## src/rtl/queue_ctrl.sv

```systemverilog
// Queue pointer/occupancy controller in front of an external 8-entry register file.
// The head entry is read combinationally from the register file; pushes write it directly.
module queue_ctrl #(
  parameter int DEPTH = 8,
  parameter int WIDTH = 16
) (
  input  logic             clk,
  input  logic             reset,
  input  logic             flush,
  input  logic             push_valid,
  output logic             push_ready,
  input  logic [WIDTH-1:0] push_data,
  output logic             pop_valid,
  input  logic             pop_ready,
  output logic [WIDTH-1:0] pop_data,
  output logic             rf_wr,
  output logic [2:0]       rf_wr_addr,
  output logic [WIDTH-1:0] rf_d_in,
  output logic [2:0]       rf_rd_addr,
  input  logic [WIDTH-1:0] rf_d_out,
  output logic [3:0]       count,
  output logic             full,
  output logic             empty,
  output logic             ovf,
  output logic             udf
);

  localparam logic [3:0] DEPTH_C = 4'(DEPTH);

  logic [2:0] head_q, head_d, tail_q, tail_d;
  logic [3:0] count_q, count_d;
  logic       ovf_q, ovf_d, udf_q, udf_d;
  logic       push_fire, pop_fire;

  assign full       = (count_q == DEPTH_C);
  assign empty      = (count_q == 4'd0);
  assign push_ready = !full;
  assign pop_valid  = !empty;
  assign push_fire  = push_valid && push_ready;
  assign pop_fire   = pop_valid && pop_ready;

  assign rf_wr      = push_fire;
  assign rf_wr_addr = tail_q;
  assign rf_d_in    = push_data;
  assign rf_rd_addr = head_q;
  assign pop_data   = rf_d_out;

  assign count = count_q;
  assign ovf   = ovf_q;
  assign udf   = udf_q;

  always_comb begin
    head_d  = head_q;
    tail_d  = tail_q;
    count_d = count_q;
    ovf_d   = ovf_q;
    udf_d   = udf_q;
    if (flush) begin
      // flush wins over any transfer in the same cycle
      head_d  = 3'd0;
      tail_d  = 3'd0;
      count_d = 4'd0;
      ovf_d   = 1'b0;
      udf_d   = 1'b0;
    end else begin
      if (push_fire) tail_d = tail_q + 3'd1;
      if (pop_fire)  head_d = head_q + 3'd1;
      case ({push_fire, pop_fire})
        2'b10:   count_d = count_q + 4'd1;
        2'b01:   count_d = count_q - 4'd1;
        default: count_d = count_q;
      endcase
      if (push_valid && full) ovf_d = 1'b1;
      if (pop_ready && empty) udf_d = 1'b1;
    end
  end

  always_ff @(posedge clk or negedge reset) begin
    if (!reset) begin
      head_q  <= 3'd0;
      tail_q  <= 3'd0;
      count_q <= 4'd0;
      ovf_q   <= 1'b0;
      udf_q   <= 1'b0;
    end else begin
      head_q  <= head_d;
      tail_q  <= tail_d;
      count_q <= count_d;
      ovf_q   <= ovf_d;
      udf_q   <= udf_d;
    end
  end

endmodule

```

## config.mk

```make
export PLATFORM = asap7
export DESIGN_NAME = queue_ctrl
export DESIGN_NICKNAME = d
export VERILOG_FILES = /design/src/rtl/queue_ctrl.sv
export SDC_FILE = /design/constraint.sdc
export NUM_CORES = 1
export LEC_CHECK = 0
export BUFFER_PORTS_ARGS = -buffer_cell BUFx3_ASAP7_75t_R
export CAP_MARGIN = 20
export CORE_MARGIN = 1.5
export CORE_UTILIZATION = 43
export CORNER = TC
export CTS_CLUSTER_DIAMETER = 25
export DETAILED_ROUTE_END_ITERATION = 16
export PLACE_DENSITY_LB_ADDON = 0.08
export SLEW_MARGIN = 20
export SYNTH_ARGS = -nofsm -noshare
export SYNTH_HDL_FRONTEND = slang
export SYNTH_SLANG_ARGS = --single-unit
export TNS_END_PERCENT = 50
```

## constraint.sdc

```tcl
# times in ps, capacitances in fF
create_clock -name clk -period 865 [get_ports clk]
set_input_delay 43.25 -clock clk [delete_from_list [all_inputs] [get_ports clk]]
set_output_delay 43.25 -clock clk [all_outputs]
set_load 2 [all_outputs]
```

==> results.py <==
metrics = {
    "status": {
        "status": "complete, no violations",
    },
    "cells_and_area": {
        "final_cells": 150,
        "drive_gt1_share_pct": 42.86,
        "layout.nets": 151,
        "area_delta_synth_final_pct": 10.65,
        "diodes": 0,
        "fill_cells": 155,
    },
    "clocking": {
        "cts_setup_buffers": 0,
        "clk_latency_ps": 41,
        "cts_buffers": 3,
        "clock-sinks": 12,
        "cts_resized": 0,
        "cts-root-buf": "BUFx2",
        "htreeDepth": 1,
        "clockBufferDepth": 2,
        "postCtsHoldBufs": 1,
        "clk_pin_slew_ps": 24,
        "cts_tree": "done",
    },
    "die": {
        "core_area_um2": 27.70,
        "die-area_um2": 70.76,
        "ioPinCount": 86,
        "start_util_pct": 45.47,
        "die_y_um": 8.412,
        "die_x_um": 8.412,
        "rows": 19,
    },
    "worst_setup_path": {
        "cpPeakStageDelay_ps": 75,
        "worstPathCellList": "AND4x1, NOR2x2, AND2x2, FAx1, INVx1, OR3x1, NAND2x1, AO21x2",
        "r2r-end": "count[2]$_DFFE_PN0P_",
        "r2r_slack_ps": 555,
        "worst-setup-path-type": "reg -> reg",
        "cp_slowest_cell": "DFFASRHQNx1",
        "regToRegStartpoint": "count[1]$_DFFE_PN0P_",
        "crit_fanout": 5,
        "r2r_cells": 8,
        "endpoint_kind": "flop",
        "required_ps": 890,
        "start_kind": "flop",
        "cp.arrival_ps": 335,
    },
    "yosys": {
        "yosys-top-cells-area": "DFFASRHQNx1 (36%), BUFx2 (19%), INVx1 (6.3%)",
        "syn_area_um2": 12.60,
        "synth-seq-cells": 12,
        "synth.top_cell.area_share_pct": 36.11,
        "yosysSeqAreaShare_pct": 36.11,
        "avgSynthCellArea_um2": 0.1156,
        "netlist.top_cell.by_area": "DFFASRHQNx1",
        "syn_inst": 109,
        "synth_cell_types": 25,
        "yosys_warnings": 1,
    },
    "timing": {
        "grt_setup_unrepaired": "false",
        "setup_slack_ps": 555.4,
        "hold_viol": 0,
        "period_share_pct": 35.79,
        "setup_viol": 0,
        "setup_tns_ps": 0,
        "period_needed_ps": 309.6,
        "slew-limit-headroom_pct": 72.34,
        "tightest_slew_ps": 88.52,
        "timing.fmax_mhz": 3230,
        "fin_skew_ps": 2.548,
        "slew_violations": 0,
    },
    "power_and_ir_drop": {
        "ir_worst_vdd_mv": 1.853,
        "finalPower_mw": 0.06802,
        "powerDensity_nw_per_um2": 4880,
        "leakagePower_nw": 10.96,
    },
    "grt": {
        "grt_start_max_net_pins": 14,
        "gr-total-overflow": 0,
        "grt_pass1_vias": 761,
        "grt_pass1_wl_um": 374,
        "grt.total_usage_pct": 4.288,
    },
    "routing": {
        "wl_um": 239,
        "route.m4.wl_um": 43,
        "wl_m3_um": 93,
        "dr.pass1.iters": 2,
        "drc_errors": 0,
        "ant_nets": 0,
        "drt-wirelength-per-cell_um": 1.593,
        "m2Wirelength_um": 77,
        "via_per_inst": 5.453,
        "drtIter0Drc": 12,
        "num_vias": 818,
    },
    "place": {
        "preCtsSetupSlack_ps": 559.2,
        "dp_hpwl_um": 195,
        "place_congestion": 0.5124,
        "io_buffers": 21,
        "dp.cells": 145,
    },
    "min_path": {
        "min_path_type": "in -> async",
    },
    "flow_run": {
        "drv_cap": 0,
    },
}
cells in the mapped netlist:
library cell   n
AO21x1         4
XNOR2x1        3
AND2x4         1
AND2x2         8
OR2x2          1
NAND2x1        4
AND4x1         2
XNOR2x2        2
AO21x2         2
OR5x2          1
OA211x2        2
DFFASRHQNx1   12
OR3x1          4
BUFx2         33
NOR2x1         1
NOR2x2         1
OA21x2         1
AND3x2         1
INVx5          1
BUFx6f         1
FAx1           1
TIEHIx1        1
INVx2          1
INVx1         18
AND3x1         3
final cells by class:
type	instances	area [µm²]	area share, %
sequential	12	4.549	32.64
multi-input combinational	42	4.505	32.32
timing repair buffer	22	1.910	13.70
tap	38	1.108	7.950
inverter	20	0.9477	6.799
tie	12	0.5249	3.766
clock buffer	4	0.3937	2.824
worst max-delay path, delay by kind of cell, from the launching register on:
family          cells  cell delay (ps)
compound gates      1               20
fa+ha+maj           1               25
buf+inv             1               13
flops               1               75
simple gates        5              158
through the flow:
stage               cell area, µm²  hold WS (ps)  util (%)
floorplan                    13.08         22.09         -
global placement             13.47         43.68     48.63
detailed placement           13.47         43.72     48.63
CTS                          13.94         9.537     50.32
global route                 13.94         9.438     50.32
finish                       13.94         8.689     50.32
per-layer routing:
metal | vias up | GRT usage [%] | share of wire (%)
M5 | 4 | 2.704 | 10
M6 | 0 | 0.1823 | 0
M7 | - | 0 | 0
M2 | 406 | 8.032 | 32
M3 | 71 | 7.111 | 39
M1 | 285 | - | -
M4 | 52 | 3.548 | 18
power breakdown:
group,internal [mW],total [mW],switching (mW)
clock network,0.00740,0.0131,0.00566
logic,0.0184,0.0361,0.0177
registers,0.0159,0.0189,0.00295
total,0.0417,0.0680,0.0263
registers in the layout, indices dropped and copies added, names as in the netlist:
register    flops
rf_rd_addr      3
rf_wr_addr      3
count           4
ovf             1
udf             1
worst max-delay path by stage:
stage / startpoint / end / slack (ps) / cells past startpoint
after floorplan: count[1]$_DFFE_PN0P_ / count[2]$_DFFE_PN0P_ / 578 / 9
after global placement: count[1]$_DFFE_PN0P_ / count[2]$_DFFE_PN0P_ / 569 / 8
after detailed placement: count[1]$_DFFE_PN0P_ / count[2]$_DFFE_PN0P_ / 559 / 8
after CTS: count[1]$_DFFE_PN0P_ / count[2]$_DFFE_PN0P_ / 555 / 8
after global routing: count[1]$_DFFE_PN0P_ / count[2]$_DFFE_PN0P_ / 543 / 8
final: count[1]$_DFFE_PN0P_ / count[2]$_DFFE_PN0P_ / 555 / 8
layout by cell type, fill, tap and decap left out, types with 2 or more instances in the layout:
cell type    netlist  final
AO21x1             4      4
DFFASRHQNx1       12     12
OR3x1              4      4
NAND2x1            4      4
OA211x2            2      2
BUFx2             33      4
AND3x1             3      3
XNOR2x1            3      3
INVx1             18     18
AO21x2             2      2
AND2x2             8      8
XNOR2x2            2      2
AND4x1             2      2
BUFx3              0     21
TIEHIx1            1     12
cells by family (layout without fill, tap and decap cells):
group	Yosys count	in the layout	synth area share, %
AOI/OAI and AO/OA	9	9	7.060
buffers and inverters	54	46	27.78
adders and majority gates	1	1	1.620
DFF	12	12	36.11
xor gates and xnor gates	5	5	6.713
and+or+nand+nor	27	27	20.37
other	1	12	0.3472
Note: power is estimated with default switching activity, not from simulation.
